[config.mk]
export PLATFORM = asap7
export DESIGN_NAME = mac_sequencer_flat
export DESIGN_NICKNAME = d
export VERILOG_FILES = /design/src/rtl/mac_sequencer_if.sv /design/src/rtl/mac_sequencer.sv /design/src/flat_wrapper.sv
export SDC_FILE = /design/constraint.sdc
export NUM_CORES = 1
export LEC_CHECK = 0
export BUFFER_PORTS_ARGS = -buffer_cell BUFx3_ASAP7_75t_R
export CAP_MARGIN = 40
export CELL_PAD_IN_SITES_DETAIL_PLACEMENT = 1
export CELL_PAD_IN_SITES_GLOBAL_PLACEMENT = 2
export CORE_MARGIN = 0.5
export CORE_UTILIZATION = 31
export CORNER = WC
export CTS_CLUSTER_DIAMETER = 8
export DETAILED_ROUTE_END_ITERATION = 10
export PLACE_DENSITY = 0.94
export SLEW_MARGIN = 5
export SYNTH_ARGS = -nofsm -noshare
export SYNTH_HDL_FRONTEND = slang
export SYNTH_SLANG_ARGS = --single-unit
[constraint.sdc]
# times in ps, capacitances in fF
create_clock -name clk -period 645 [get_ports clk]
set_input_delay 129 -clock clk [delete_from_list [all_inputs] [get_ports clk]]
set_output_delay 129 -clock clk [all_outputs]
set_load 2 [all_outputs]
[src/rtl/mac_sequencer_if.sv]
// Handshake, operand-memory and MAC-control bundle of the MAC sequencer.
// master = sequencer side, slave = surrounding system (memories, MAC, host).
interface mac_sequencer_if #(
   parameter int Q_INT  = 8,
   parameter int Q_FRAC = 8,
   parameter int ADDR_W = 10,
   parameter int LEN_W  = 10
);
   localparam int QW = Q_INT + Q_FRAC;

   logic              start;
   logic              square;
   logic [LEN_W-1:0]  len;
   logic [ADDR_W-1:0] x_base;
   logic [ADDR_W-1:0] w_base;
   logic              ready;
   logic              mem_rd_en;
   logic [ADDR_W-1:0] x_addr;
   logic [ADDR_W-1:0] w_addr;
   logic [QW-1:0]     x_rdata;
   logic [QW-1:0]     w_rdata;
   logic [QW-1:0]     mac_x;
   logic [QW-1:0]     mac_w;
   logic              mac_reg_enable;
   logic              mac_x_select;
   logic              mac_w_select;
   logic              mac_acc_loopback;
   logic              mac_acc_update;
   logic [QW-1:0]     acc_in;
   logic [QW-1:0]     result;
   logic              result_valid;
   logic              result_ready;

   modport master (
      input  start, square, len, x_base, w_base, x_rdata, w_rdata, acc_in, result_ready,
      output ready, mem_rd_en, x_addr, w_addr, mac_x, mac_w, mac_reg_enable,
             mac_x_select, mac_w_select, mac_acc_loopback, mac_acc_update,
             result, result_valid
   );

   modport slave (
      output start, square, len, x_base, w_base, x_rdata, w_rdata, acc_in, result_ready,
      input  ready, mem_rd_en, x_addr, w_addr, mac_x, mac_w, mac_reg_enable,
             mac_x_select, mac_w_select, mac_acc_loopback, mac_acc_update,
             result, result_valid
   );
endinterface

[src/rtl/mac_sequencer.sv]
// Operand fetch and control sequencer feeding the fixed-point MAC: issues len reads,
// strobes the MAC one cycle later, then presents the accumulator with valid/ready.
module mac_sequencer #(
   parameter int Q_INT  = 8,
   parameter int Q_FRAC = 8,
   parameter int ADDR_W = 10,
   parameter int LEN_W  = 10
) (
   input  logic            clk,
   input  logic            reset,
   mac_sequencer_if.master bus
);
   typedef enum logic [1:0] {IDLE, ISSUE, LAST, DONE} state_t;

   typedef struct packed {
      logic              square;
      logic [LEN_W-1:0]  len;
      logic [ADDR_W-1:0] x_base;
      logic [ADDR_W-1:0] w_base;
   } run_t;

   state_t           state, state_nxt;
   run_t             run_q;
   logic [LEN_W-1:0] cnt;
   logic             zero_q;
   logic             first_q;
   logic             upd_q;
   logic             accept;
   logic             last_issue;

   assign accept     = (state == IDLE) && bus.start;
   assign last_issue = (cnt == run_q.len - LEN_W'(1));

   always_ff @(posedge clk or posedge reset) begin
      if (reset) state <= IDLE;
      else       state <= state_nxt;
   end

   always_comb begin
      state_nxt = state;
      unique case (state)
         IDLE:  if (bus.start) state_nxt = (bus.len == '0) ? DONE : ISSUE;
         ISSUE: if (last_issue) state_nxt = LAST;
         LAST:  state_nxt = DONE;
         DONE:  if (bus.result_ready) state_nxt = IDLE;
         default: state_nxt = IDLE;
      endcase
   end

   // Run parameters are frozen at the accepting edge; upd_q is the read strobe
   // delayed to line up with the synchronous-read data.
   always_ff @(posedge clk or posedge reset) begin
      if (reset) begin
         run_q   <= '0;
         cnt     <= '0;
         zero_q  <= 1'b0;
         first_q <= 1'b0;
         upd_q   <= 1'b0;
      end else begin
         upd_q <= (state == ISSUE);
         if (accept) begin
            run_q   <= '{square: bus.square, len: bus.len, x_base: bus.x_base, w_base: bus.w_base};
            cnt     <= '0;
            zero_q  <= (bus.len == '0);
            first_q <= 1'b1;
         end else begin
            if (state == ISSUE) cnt <= cnt + LEN_W'(1);
            if (upd_q) first_q <= 1'b0;
         end
      end
   end

   always_comb begin
      bus.ready            = (state == IDLE);
      bus.mem_rd_en        = (state == ISSUE);
      bus.x_addr           = '0;
      bus.w_addr           = '0;
      bus.result_valid     = (state == DONE);
      bus.result           = '0;
      bus.mac_x            = bus.x_rdata;
      bus.mac_w            = bus.w_rdata;
      bus.mac_reg_enable   = 1'b0;
      bus.mac_x_select     = 1'b1;
      bus.mac_w_select     = ~run_q.square;
      bus.mac_acc_update   = upd_q;
      bus.mac_acc_loopback = upd_q & ~first_q;
      if (state == ISSUE) begin
         bus.x_addr = run_q.x_base + ADDR_W'(cnt);
         bus.w_addr = run_q.w_base + ADDR_W'(cnt);
      end
      if (state == DONE && !zero_q) bus.result = bus.acc_in;
   end
endmodule

[src/flat_wrapper.sv]
// flat-port wrapper written by rule: the top's interface ports become plain ports
module mac_sequencer_flat 
#(
   parameter int Q_INT  = 8,
   parameter int Q_FRAC = 8,
   parameter int ADDR_W = 10,
   parameter int LEN_W  = 10
)
  (clk, reset, bus_start, bus_square, bus_len, bus_x_base, bus_w_base, bus_x_rdata, bus_w_rdata, bus_acc_in, bus_result_ready, bus_ready, bus_mem_rd_en, bus_x_addr, bus_w_addr, bus_mac_x, bus_mac_w, bus_mac_reg_enable, bus_mac_x_select, bus_mac_w_select, bus_mac_acc_loopback, bus_mac_acc_update, bus_result, bus_result_valid);
  mac_sequencer_if #(.Q_INT(Q_INT), .Q_FRAC(Q_FRAC), .ADDR_W(ADDR_W), .LEN_W(LEN_W)) bus_i ();
  input  logic clk;
  input  logic reset;
  input wire logic [$bits(bus_i.start)-1:0] bus_start;
  input wire logic [$bits(bus_i.square)-1:0] bus_square;
  input wire logic [$bits(bus_i.len)-1:0] bus_len;
  input wire logic [$bits(bus_i.x_base)-1:0] bus_x_base;
  input wire logic [$bits(bus_i.w_base)-1:0] bus_w_base;
  input wire logic [$bits(bus_i.x_rdata)-1:0] bus_x_rdata;
  input wire logic [$bits(bus_i.w_rdata)-1:0] bus_w_rdata;
  input wire logic [$bits(bus_i.acc_in)-1:0] bus_acc_in;
  input wire logic [$bits(bus_i.result_ready)-1:0] bus_result_ready;
  output wire logic [$bits(bus_i.ready)-1:0] bus_ready;
  output wire logic [$bits(bus_i.mem_rd_en)-1:0] bus_mem_rd_en;
  output wire logic [$bits(bus_i.x_addr)-1:0] bus_x_addr;
  output wire logic [$bits(bus_i.w_addr)-1:0] bus_w_addr;
  output wire logic [$bits(bus_i.mac_x)-1:0] bus_mac_x;
  output wire logic [$bits(bus_i.mac_w)-1:0] bus_mac_w;
  output wire logic [$bits(bus_i.mac_reg_enable)-1:0] bus_mac_reg_enable;
  output wire logic [$bits(bus_i.mac_x_select)-1:0] bus_mac_x_select;
  output wire logic [$bits(bus_i.mac_w_select)-1:0] bus_mac_w_select;
  output wire logic [$bits(bus_i.mac_acc_loopback)-1:0] bus_mac_acc_loopback;
  output wire logic [$bits(bus_i.mac_acc_update)-1:0] bus_mac_acc_update;
  output wire logic [$bits(bus_i.result)-1:0] bus_result;
  output wire logic [$bits(bus_i.result_valid)-1:0] bus_result_valid;
  assign bus_i.start = bus_start;
  assign bus_i.square = bus_square;
  assign bus_i.len = bus_len;
  assign bus_i.x_base = bus_x_base;
  assign bus_i.w_base = bus_w_base;
  assign bus_i.x_rdata = bus_x_rdata;
  assign bus_i.w_rdata = bus_w_rdata;
  assign bus_i.acc_in = bus_acc_in;
  assign bus_i.result_ready = bus_result_ready;
  assign bus_ready = bus_i.ready;
  assign bus_mem_rd_en = bus_i.mem_rd_en;
  assign bus_x_addr = bus_i.x_addr;
  assign bus_w_addr = bus_i.w_addr;
  assign bus_mac_x = bus_i.mac_x;
  assign bus_mac_w = bus_i.mac_w;
  assign bus_mac_reg_enable = bus_i.mac_reg_enable;
  assign bus_mac_x_select = bus_i.mac_x_select;
  assign bus_mac_w_select = bus_i.mac_w_select;
  assign bus_mac_acc_loopback = bus_i.mac_acc_loopback;
  assign bus_mac_acc_update = bus_i.mac_acc_update;
  assign bus_result = bus_i.result;
  assign bus_result_valid = bus_i.result_valid;
  mac_sequencer #(.Q_INT(Q_INT), .Q_FRAC(Q_FRAC), .ADDR_W(ADDR_W), .LEN_W(LEN_W)) u_core (.clk(clk), .reset(reset), .bus(bus_i));
endmodule
[Word level (Yosys, flattened, before mapping)]
Index checks and enable logic that the tools add are counted.
Storage, ports and cells
  register bits after elaboration: 46
  input bits: 83
  output and inout port bits: 76
Cells by class
  $add $sub $neg: 4
  equal/unequal tests: 7
  mux-type cells: 12
  bitwise gates (word level): 3
  reductions and logical operators: 8
Operators with widths (number)
  $mux W10: 4
  $add A10 B10 Y10: 2
  $mux W16: 1
  $add A10 B1 Y10 const B: 1
  $eq A10 B10 Y1: 1
  $logic_not A10 Y1: 1
  $sub A10 B1 Y10 const B: 1
  $mux W2: 4
  $pmux W2 S4: 1
  $eq A2 B2 Y1 const B: 2
  $ne A2 B2 Y1 const B: 2
  $reduce_bool A2 Y1: 2
  $reduce_and A3 Y1: 1
  $eq A2 B1 Y1 const B: 1
  $logic_and A1 B1 Y1: 2
  $logic_not A2 Y1: 1
  $mux W1: 2
  $ne A2 B1 Y1 const B: 1
  $not A1 Y1: 2
  $and A1 B1 Y1: 1
  $logic_not A1 Y1: 1

[Depth between registers and ports, before layout]
Gate-level depths: netlist of the first run.
  depth after elaboration: 4
  mapped depth: 9

[Least setup slack after synthesis of the first run]
No wires, ideal clock.
  path kind: register to output
  from: register u_core.cnt[0]
  to: output bus_w_addr[8]
  arrival time: 451.8 ps
  required time: 516.0 ps
  path slack: 64.2 ps
  stages on the path, launching flop included: 10
  path buffers: 1
  path through: DFFASRHQNx1 > BUFx6f > NOR2x1 > FAx1 > MAJx2 > OA221x2 > OR2x2 > OA21x2 > XNOR2x2 > AND2x2
Between the ends
  longest elaborated chain between the ends: 2
RTL lines
  from (decl): line mac_sequencer.sv:24  | logic [LEN_W-1:0] cnt;
  from (signal assigned): line mac_sequencer.sv:67  | if (state == ISSUE) cnt <= cnt + LEN_W'(1);
  $add A10 B10 Y10: line mac_sequencer.sv:89  | bus.w_addr = run_q.w_base + ADDR_W'(cnt);
  $mux W10: line mac_sequencer.sv:87  | if (state == ISSUE) begin
  to (decl): line flat_wrapper.sv:25  | output wire logic [$bits(bus_i.w_addr)-1:0] bus_w_addr;
No other way between the ends.

[Final worst setup path of the first run]
  from: register u_core.cnt[0]
  to: output bus_w_addr[9]
Same word-level chain as after synthesis.

==> flow_summary.yaml, run 1 <==
outcome:
  outcome: "finished with violations"
  violations: "setup timing"
global_routing:
  grt_usage_pct: 7.28
  gr-total-overflow: 0
  grt_first_pass_wirelength_um: 1960
  grt_max_degree: 36
  grt_pass1_vias: 4205
synth:
  avgSynthCellArea_um2: 0.130
  syn_inst: 422
  yosysMostFrequentCell: "BUFx2"
  synthDistinctLibCells: 36
  yosys_warnings: 1
  async_flop_share_pct: 100
  synth_top_area_share_pct: 31.7
  netlist.top_cell.by_area: "DFFASRHQNx1"
  synth-seq-area-share_pct: 31.7
  synth_common_cells: "BUFx2 (57), DFFASRHQNx1 (46), OA21x2 (39)"
  syn_area_um2: 55.0
  ys_ff_latch: 46
  synth_ff_type: "DFFASRHQNx1"
  synth_area_leaders: "DFFASRHQNx1 (32%), BUFx2 (7.6%), OA21x2 (7.2%), XNOR2x2 (7.0%), XOR2x2 (5.5%)"
power:
  seq_power_share_pct: 48.4
  sw_frac_of_total_pct: 26.1
  power_density_nw_per_um2: 1510
  clkPwrFrac_pct: 41.7
  power_frac_comb_pct: 9.9
  p_leak_nw: 1060
  p_sw_mw: 0.0269
  p_int_mw: 0.0751
  fin_total_pwr_mw: 0.103
  ir_drop_mv: 0.749
critical_path:
  cp_max_fo: 4
  reg2reg_depth: 8
  path_cells: "BUFx3 -> OA22x2 -> OR4x1 -> OA211x2 -> OAI21x1 -> AND5x1 -> OR5x1 -> BUFx3"
  r2r_start: "u_core.cnt[1]$_DFFE_PP0P_"
  crit_path_end_kind: "primary output"
  crit_slowest_cell: "DFFASRHQNx1"
  reg2reg_slack_ps: 118
  cpPeakStageDelay_ps: 120
  r2r_end: "u_core.cnt[9]$_DFFE_PP0P_"
  critPathLaunchType: "flip-flop"
  worstSetupPathType: "flip-flop to primary output"
  cp.required_ps: 516
  path_common_cell: "BUFx3"
  critPathArrivalTime_ps: 573
clocking:
  cts-root-buf: "BUFx4"
  clock_path_buffers: 2
  cts_tree: "built"
  clock_sink_count: 46
  h-tree-depth: 2
  numCtsBuffers: 5
  insertion_delay_ps: 85
  cts.reportedPaths.clkPinSlew_ps: 42
floorplanning:
  die_h_um: 14.3
  dieArea_um2: 205
  initial_core_util_pct: 31.4
  dieWidth_um: 14.3
  core_um2: 175
  rows: 49
  io_pins: 159
drt:
  drc: 0
  vias: 4188
  m2_length_um: 447
  vias_per_cell: 6.46
  m3_wirelength_um: 648
  antenna_left: 0
  drt-total-wl_um: 1220
  drt_iter0_markers: 79
  wire_per_inst_um: 1.88
  drt_pass1_iterations: 4
  routed-wl-m4_um: 67
layout:
  drive_gt1_share_pct: 50.9
  final_cells: 648
  fin_nets: 634
  num_antenna_cells: 0
  syn2layout_area_growth_pct: 24.1
placement:
  portBuffers: 92
  gp_congestion: 0.520
  dp_hpwl_um: 949
  placedCellCount: 616
min_path:
  min_to: "u_core.run_q[25]$_DFFE_PP0P_"
  min_path_cells: 2
  hold_start: "bus_len[5]"
  hp-class: "input pin to flip-flop"
sta:
  worst_pin_slew_ps: 252
  slew-limit-headroom_pct: 21.3
  rsz0062_at_grt: "yes"
  max_freq_ghz: 1.42
  worst_slack_ps: -57.2
  finalHoldViolCount: 0
  clock_skew_ps: 5.09
  finalCritPeriodShare_pct: 109
  setup_violations: 9
  slew_violations: 0
  post-route-min-period_ps: 702
run:
  maxCapViolCount: 0
-- kinds of logic (layout without fill, tap and decap cells) --
family / after synthesis / count (layout) / share of synthesized area [%]
AND/OR/NAND/NOR: 141 / 141 / 23.3
XOR/XNOR: 43 / 43 / 12.5
adder cells (fa/ha/maj): 11 / 11 / 2.89
flip-flops: 46 / 46 / 31.7
other: 2 / 48 / 0.159
AO/OA/AOI/OAI: 96 / 96 / 19.2
buffers and inverters: 83 / 165 / 10.1
-- layout by cell type (no fill, tap or decap), drive strengths merged, types with 3 or more instances in the layout --
cell,count
OAI21,8
OA211,6
OA22,3
NAND2,32
MAJ,9
BUF,141
OR4,4
DFFASRHQN,46
OR3,7
XNOR2,24
AOI21,5
OR2,12
OAI22,3
AND4,9
XOR2,19
NOR2,20
AND2,19
INV,24
OR5,3
AO21,23
TIEHI,47
OA21,39
AND3,31
-- power groups by stage --
stage | Clock [mW] | Sequential [mW] | Combinational (mW)
finish | 0.0430 | 0.0498 | 0.0102
global route | 0.0456 | 0.0498 | 0.0108
CTS | 0.0437 | 0.0498 | 0.0102
detailed placement | 0 | 0.0515 | 0.0101
global placement | 0 | 0.0515 | 0.0101
floorplan | 0 | 0.0516 | 0.00787
-- layer usage --
metal / global-route usage, % / up-vias / share of wire (%)
M7: 0 / - / 0
M6: 0.191 / 0 / 0.082
M5: 2.41 / 6 / 4.3
M4: 1.65 / 124 / 5.5
M3: 16.1 / 205 / 53
M2: 14.9 / 2259 / 37
M1: - / 1594 / -
-- worst max path at each step --
stage | start | endpoint | slack [ps] | depth (start not counted)
2_1_floorplan | u_core.cnt[0]$_DFFE_PP0P_ | bus_w_addr[8] | 64 | 9
3_3_place_gp | u_core.cnt[0]$_DFFE_PP0P_ | bus_x_addr[8] | 41 | 9
3_5_place_dp | u_core.cnt[0]$_DFFE_PP0P_ | bus_x_addr[8] | 35 | 9
4_1_cts | u_core.cnt[0]$_DFFE_PP0P_ | bus_w_addr[9] | -54 | 8
5_1_grt | u_core.cnt[0]$_DFFE_PP0P_ | bus_w_addr[9] | -76 | 8
6_report | u_core.cnt[0]$_DFFE_PP0P_ | bus_w_addr[9] | -57 | 8
-- timing repair --
action,in CTS,in global routing
hold buffers,0,0
pin swaps,19,9
endpoints found under the setup margin,13,15
gates resized for setup,13,6
setup buffers,22,2
-- flip-flops by register name (all words and copies together), names as in the netlist --
register	flops
u_core.bus.mac_acc_update	1
u_core.zero_q	1
u_core.state	2
u_core.run_q	31
u_core.first_q	1
u_core.cnt	10
-- through the flow --
stage          instance area [um2]  TNS [ps]  setup WS (ps)  hold slack [ps]  utilization [%]
5_1_grt                       68.2      -620          -75.5             65.0             39.0
4_1_cts                       67.7      -348          -54.4             68.2             38.7
3_5_place_dp                  64.7         0           35.2             83.2             37.0
3_3_place_gp                  64.7         0           40.9             81.6             37.0
2_1_floorplan                 57.0         0           64.2             78.8                -
6_report                      68.2      -353          -57.2             69.4             39.0
-- cell type report --
| class | instances | area, um2 |
|---|---|---|
| Tap cell | 98 | 2.86 |
| Timing Repair Buffer | 134 | 11.7 |
| Clock buffer | 7 | 0.889 |
| Tie cell | 48 | 2.10 |
| Multi-Input combinational cell | 291 | 32.0 |
| Sequential cell | 46 | 17.4 |
| Inverter | 23 | 1.06 |
| Fill cell | 1110 | 107 |
| Clock inverter | 1 | 0.0875 |
-- worst max-delay path: cells and delay by family, from the launching register on --
family	cells	cell delay, ps
AOI/OAI and AO/OA	3	143
buffers and inverters	2	70
DFF	1	120
and+or+nand+nor	3	154
Power figures use the tool's default switching activity.
==> run 2, diff against run 1 <==
--- a/config.mk
+++ b/config.mk
@@ -14,6 +14,7 @@
 export CORNER = WC
 export CTS_CLUSTER_DIAMETER = 8
 export DETAILED_ROUTE_END_ITERATION = 10
+export MAX_ROUTING_LAYER = M5
 export PLACE_DENSITY = 0.94
 export SLEW_MARGIN = 5
 export SYNTH_ARGS = -nofsm -noshare
==> run 2 against run 1 <==
The run still ends with setup timing unresolved. Wire length grew 1.5%. Sequential power is essentially flat. Via count shrank 1.4%. Register-to-register slack lost 24 ps. Critical path depth is the same. Critical path type unchanged. Highest routed layer is now M5.
==> flow_summary.yaml, run 2 (same netlist as run 1, synthesis figures left out) <==
outcome:
  outcome: "finished with violations"
  violations: "setup timing"
floorplanning:
  io_pins: 159
  core_um2: 175
  die_h_um: 14.3
  dieArea_um2: 205
  rows: 49
  initial_core_util_pct: 31.4
  dieWidth_um: 14.3
min_path:
  min_path_cells: 2
  hp-class: "input pin to flip-flop"
  hold_start: "bus_len[1]"
  min_to: "u_core.run_q[21]$_DFFE_PP0P_"
drt:
  vias_per_cell: 6.36
  drt_pass1_iterations: 3
  drt_iter0_markers: 84
  vias: 4130
  drt-total-wl_um: 1240
  antenna_left: 0
  drc: 0
  wire_per_inst_um: 1.91
sta:
  clock_skew_ps: 6.47
  setup_violations: 9
  rsz0062_at_grt: "yes"
  finalHoldViolCount: 0
  max_freq_ghz: 1.45
  worst_pin_slew_ps: 252
  finalCritPeriodShare_pct: 107
  worst_slack_ps: -44.8
  post-route-min-period_ps: 690
  slew-limit-headroom_pct: 21.4
  slew_violations: 0
layout:
  final_core_util_pct: 39.0
  syn2layout_area_growth_pct: 24.2
  final_common_cell: "BUFx3"
  design_area_um2: 68.2
  drive_gt1_share_pct: 51.0
  layout_common_cells: "BUFx3 (98), TIEHIx1 (47), DFFASRHQNx1 (46)"
  largest_reg_flops: 31
  fin_nets: 635
  fillers: 1087
  reg_top3: "u_core.run_q (31), u_core.cnt (10), u_core.state (2)"
  num_antenna_cells: 0
  top_register: "u_core.run_q"
power:
  sw_frac_of_total_pct: 26.0
  p_leak_nw: 1060
  seq_power_share_pct: 48.4
  clkPwrFrac_pct: 41.7
  power_density_nw_per_um2: 1510
  p_int_mw: 0.0751
  p_sw_mw: 0.0268
  ir_drop_mv: 0.814
  power_frac_comb_pct: 9.9
clocking:
  cts.reportedPaths.clkPinSlew_ps: 42
  h-tree-depth: 2
  clock_sink_count: 46
  numCtsBuffers: 5
  cts_hold_buf: 0
  cts-root-buf: "BUFx4"
  clock_path_buffers: 2
  cts_tree: "built"
  insertion_delay_ps: 85
critical_path:
  cp.required_ps: 516
  critPathArrivalTime_ps: 561
  r2r_end: "u_core.cnt[9]$_DFFE_PP0P_"
  cp_max_fo: 3
  reg2reg_slack_ps: 94
  crit_path_start: "u_core.cnt[1]$_DFFE_PP0P_"
  critPathLaunchType: "flip-flop"
  crit_path_end_kind: "primary output"
  worstSetupPathType: "flip-flop to primary output"
  reg2reg_depth: 9
  r2r_start: "u_core.cnt[1]$_DFFE_PP0P_"
placement:
  dpl-instance-area_um2: 64.7
  gp_congestion: 0.557
  portBuffers: 92
  dp_hpwl_um: 955
global_routing:
  grt_first_pass_wirelength_um: 2010
  gr-total-overflow: 0
  grt_max_degree: 36
  grt_usage_pct: 9.63
  grt_pass1_vias: 4208
run:
  maxCapViolCount: 0
[run 2: how the worst max path moves through the flow]
stage               endpoint  slack [ps]  cells after the start
2_1_floorplan  bus_w_addr[8]          64                      9
3_3_place_gp   bus_x_addr[8]          41                      9
3_5_place_dp   bus_x_addr[8]          36                      9
4_1_cts        bus_w_addr[8]         -47                      9
5_1_grt        bus_w_addr[9]         -62                      8
6_report       bus_w_addr[9]         -45                      8
[run 2: power by group through the flow]
stage | Combinational, mW | Sequential [mW] | Clock [mW]
6_report | 0.0102 | 0.0498 | 0.0429
5_1_grt | 0.0109 | 0.0498 | 0.0452
3_5_place_dp | 0.0102 | 0.0515 | 0
2_1_floorplan | 0.00787 | 0.0516 | 0
3_3_place_gp | 0.0101 | 0.0515 | 0
4_1_cts | 0.0102 | 0.0498 | 0.0434
[run 2: timing repair]
item,4_1_cts,5_1_grt
setup endpoints to repair,13,14
resized for setup,14,3
setup buffers,18,7
pin swaps,20,15
[run 2: final cells by class]
| type | instances | area, um2 | share of cell area, % |
|---|---|---|---|
| clock buffer | 7 | 0.889 | 1.30 |
| inverter | 23 | 1.06 | 1.56 |
| tie | 48 | 2.10 | 3.08 |
| multi-input combinational | 291 | 32.0 | 47.0 |
| tap | 98 | 2.86 | 4.19 |
| timing repair buffer | 135 | 11.8 | 17.2 |
| clock inverter | 1 | 0.0875 | 0.128 |
| sequential | 46 | 17.4 | 25.6 |
[run 2: layer usage]
layer	wire [um]	global-route usage, %
M2	463	15.6
M3	651	16.2
M4	64	1.68
M5	57	2.33
M6	0	-
M7	0	-
[run 2: metrics by stage]
step	hold WS (ps)	setup slack [ps]	power [mW]	setup TNS [ps]	instances
finish	70.4	-44.8	0.103	-283	649
detailed placement	83.2	36.0	0.0616	0	616
floorplan	78.8	64.2	0.0595	0	468
global route	66.8	-61.8	0.106	-532	649
global placement	81.6	40.9	0.0615	0	616
CTS	69.6	-46.6	0.103	-266	642
[run 2: worst max-delay path, stage by stage, from the launching register on]
cell and delay, ps:
DFFASRHQNx1 107, BUFx3 41, OA22x2 42, OR4x1 56, OA211x2 63, OAI21x1 40, AND5x1 67, OR5x1 31
BUFx3 28
==> run 3, diff against run 2 <==
--- a/config.mk
+++ b/config.mk
@@ -7,15 +7,13 @@
 export LEC_CHECK = 0
 export BUFFER_PORTS_ARGS = -buffer_cell BUFx3_ASAP7_75t_R
 export CAP_MARGIN = 40
-export CELL_PAD_IN_SITES_DETAIL_PLACEMENT = 1
-export CELL_PAD_IN_SITES_GLOBAL_PLACEMENT = 2
 export CORE_MARGIN = 0.5
-export CORE_UTILIZATION = 31
+export CORE_UTILIZATION = 52
 export CORNER = WC
 export CTS_CLUSTER_DIAMETER = 8
 export DETAILED_ROUTE_END_ITERATION = 10
 export MAX_ROUTING_LAYER = M5
-export PLACE_DENSITY = 0.94
+export PLACE_DENSITY = 0.95
 export SLEW_MARGIN = 5
 export SYNTH_ARGS = -nofsm -noshare
 export SYNTH_HDL_FRONTEND = slang
==> constraint.sdc (replaced) <==
# times in ps, capacitances in fF
create_clock -name clk -period 755 [get_ports clk]
set_input_delay 151 -clock clk [delete_from_list [all_inputs] [get_ports clk]]
set_output_delay 151 -clock clk [all_outputs]
set_load 2 [all_outputs]
==> run 3 against run 2 <==
The run now ends clean. Combinational power fell by 15%. Largest cell class unchanged. Core utilization rose by 24 points. Clock-buffer cell count did not move. Flip-flop and latch count did not move. Worst hold slack improved by 8.7 ps. First-iteration DRC count fell by 32%. Die area fell by 38%. Highest routed layer unchanged. Clock skew rose by 2.2 ps. Largest power group unchanged. Non-clock buffer count fell by 29.
==> flow_summary.yaml, run 3 (same netlist as run 1, synthesis figures left out) <==
global_routing:
  grt_pass1_vias: 3772
  grt_max_degree: 41
  grt_first_pass_wirelength_um: 1630
  grt_usage_pct: 12.8
  gr-total-overflow: 0
layout:
  final_common_cell: "BUFx3"
  fin_nets: 606
  largest_reg_flops: 31
  final_cells: 596
  drive_gt1_share_pct: 47.9
  fillers: 504
  layout_common_cells: "BUFx3 (93), TIEHIx1 (47), DFFASRHQNx1 (46)"
  design_area_um2: 64.3
  top_register: "u_core.run_q"
  syn2layout_area_growth_pct: 17.1
  num_antenna_cells: 0
  reg_top3: "u_core.run_q (31), u_core.cnt (10), u_core.state (2)"
sta:
  finalHoldViolCount: 0
  setup_violations: 0
  worst_pin_slew_ps: 204
  post-route-min-period_ps: 731
  finalCritPeriodShare_pct: 96.9
  rsz0062_at_grt: "no"
  setup_tns_ps: 0
  max_freq_ghz: 1.37
  slew_violations: 0
  slew-limit-headroom_pct: 36.1
  clock_skew_ps: 8.71
drt:
  routed-wl-m4_um: 105
  drt-total-wl_um: 1020
  vias_per_cell: 6.75
  vias: 4022
  m3_wirelength_um: 508
  antenna_left: 0
  m2_length_um: 347
  drt_pass1_iterations: 3
  drc: 0
  drt_iter0_markers: 57
  wire_per_inst_um: 1.70
critical_path:
  crit_slowest_cell: "DFFASRHQNx1"
  cp_max_fo: 9
  path_cells: "BUFx2 -> OA22x2 -> OR4x1 -> OA211x2 -> OAI21x1 -> AND5x1 -> OR5x1 -> BUFx3"
  crit_cells: 8
  worstSetupPathType: "flip-flop to primary output"
  endpoint: "bus_w_addr[9]"
  critPathBufInv: 2
  critPathLaunchType: "flip-flop"
  cpLargestDelayFamily: "simple AND/OR/NAND/NOR gates"
  r2r_start: "u_core.cnt[3]$_DFFE_PP0P_"
  crit_path_end_kind: "primary output"
  critPathArrivalTime_ps: 580
  reg2reg_depth: 7
  reg2reg_slack_ps: 218
  cp.required_ps: 604
  crit_path_start: "u_core.cnt[1]$_DFFE_PP0P_"
  r2r_end: "u_core.cnt[9]$_DFFE_PP0P_"
  cpPeakStageDelay_ps: 110
power:
  ir_drop_mv: 0.546
  fin_total_pwr_mw: 0.0764
  p_leak_nw: 965
  power_density_nw_per_um2: 1190
placement:
  dpl-instance-area_um2: 63.3
  gp_congestion: 0.646
  dp_hpwl_um: 801
  portBuffers: 92
  placedCellCount: 583
min_path:
  hp-class: "flip-flop to flip-flop"
clocking:
  numCtsBuffers: 5
  cts.reportedPaths.clkPinSlew_ps: 64
  clock_sink_count: 46
  cts_tree: "built"
  cts_setup_buffers: 3
  h-tree-depth: 2
  post_cts_resize_count: 0
  clock_path_buffers: 2
  cts-root-buf: "BUFx2"
  insertion_delay_ps: 84
  cts_hold_buf: 0
floorplanning:
  core_um2: 102
  io_pins: 159
  die_h_um: 11.3
  rows: 37
  initial_core_util_pct: 53.9
  dieArea_um2: 127
  dieWidth_um: 11.3
run:
  maxCapViolCount: 0
outcome:
  outcome: "finished, final reports clean"
[run 3: metrics by stage]
stage	utilization [%]	hold WS, ps	worst slack [ps]
CTS	62.9	80.1	4.50
detailed placement	62.1	82.1	102
global placement	62.1	80.6	107
floorplan	-	78.8	152
finish	63.1	79.1	23.7
global route	63.1	79.1	6.44
[run 3: how the worst min path moves through the flow]
stage / from / endpoint / slack, ps / depth (start not counted)
2_1_floorplan: u_core.first_q$_DFFE_PP0P_ / u_core.first_q$_DFFE_PP0P_ / 79 / 1
3_3_place_gp: u_core.first_q$_DFFE_PP0P_ / u_core.first_q$_DFFE_PP0P_ / 81 / 1
3_5_place_dp: u_core.first_q$_DFFE_PP0P_ / u_core.first_q$_DFFE_PP0P_ / 82 / 1
5_1_grt: bus_w_base[7] / u_core.run_q[7]$_DFFE_PP0P_ / 79 / 2
4_1_cts: u_core.first_q$_DFFE_PP0P_ / u_core.first_q$_DFFE_PP0P_ / 80 / 1
6_report: u_core.first_q$_DFFE_PP0P_ / u_core.first_q$_DFFE_PP0P_ / 79 / 1
[run 3: layout make-up]
class,instances,area [um2],area share (%)
Multi-Input combinational cell,291,31.9,49.5
Timing Repair Buffer,106,9.16,14.2
Clock inverter,1,0.0729,0.113
Inverter,23,1.04,1.61
Tie cell,48,2.10,3.26
Tap cell,74,2.16,3.35
Sequential cell,46,17.4,27.1
Clock buffer,7,0.510,0.793
[run 3: power breakdown]
group          switching (mW)  internal (mW)  leakage, nW
Clock                  0.0175        0.00778         7.66
Combinational         0.00385        0.00396          834
Sequential                  0         0.0424          123
[run 3: layer usage]
metal  GRT usage, %  share of wire (%)  vias up
M1                -                  -     1538
M2             21.6                 34     2089
M3             20.6                 50      277
M4             2.55                 10      118
M5             3.08                5.3        0
M6                -                  0        0
M7                -                  0        -
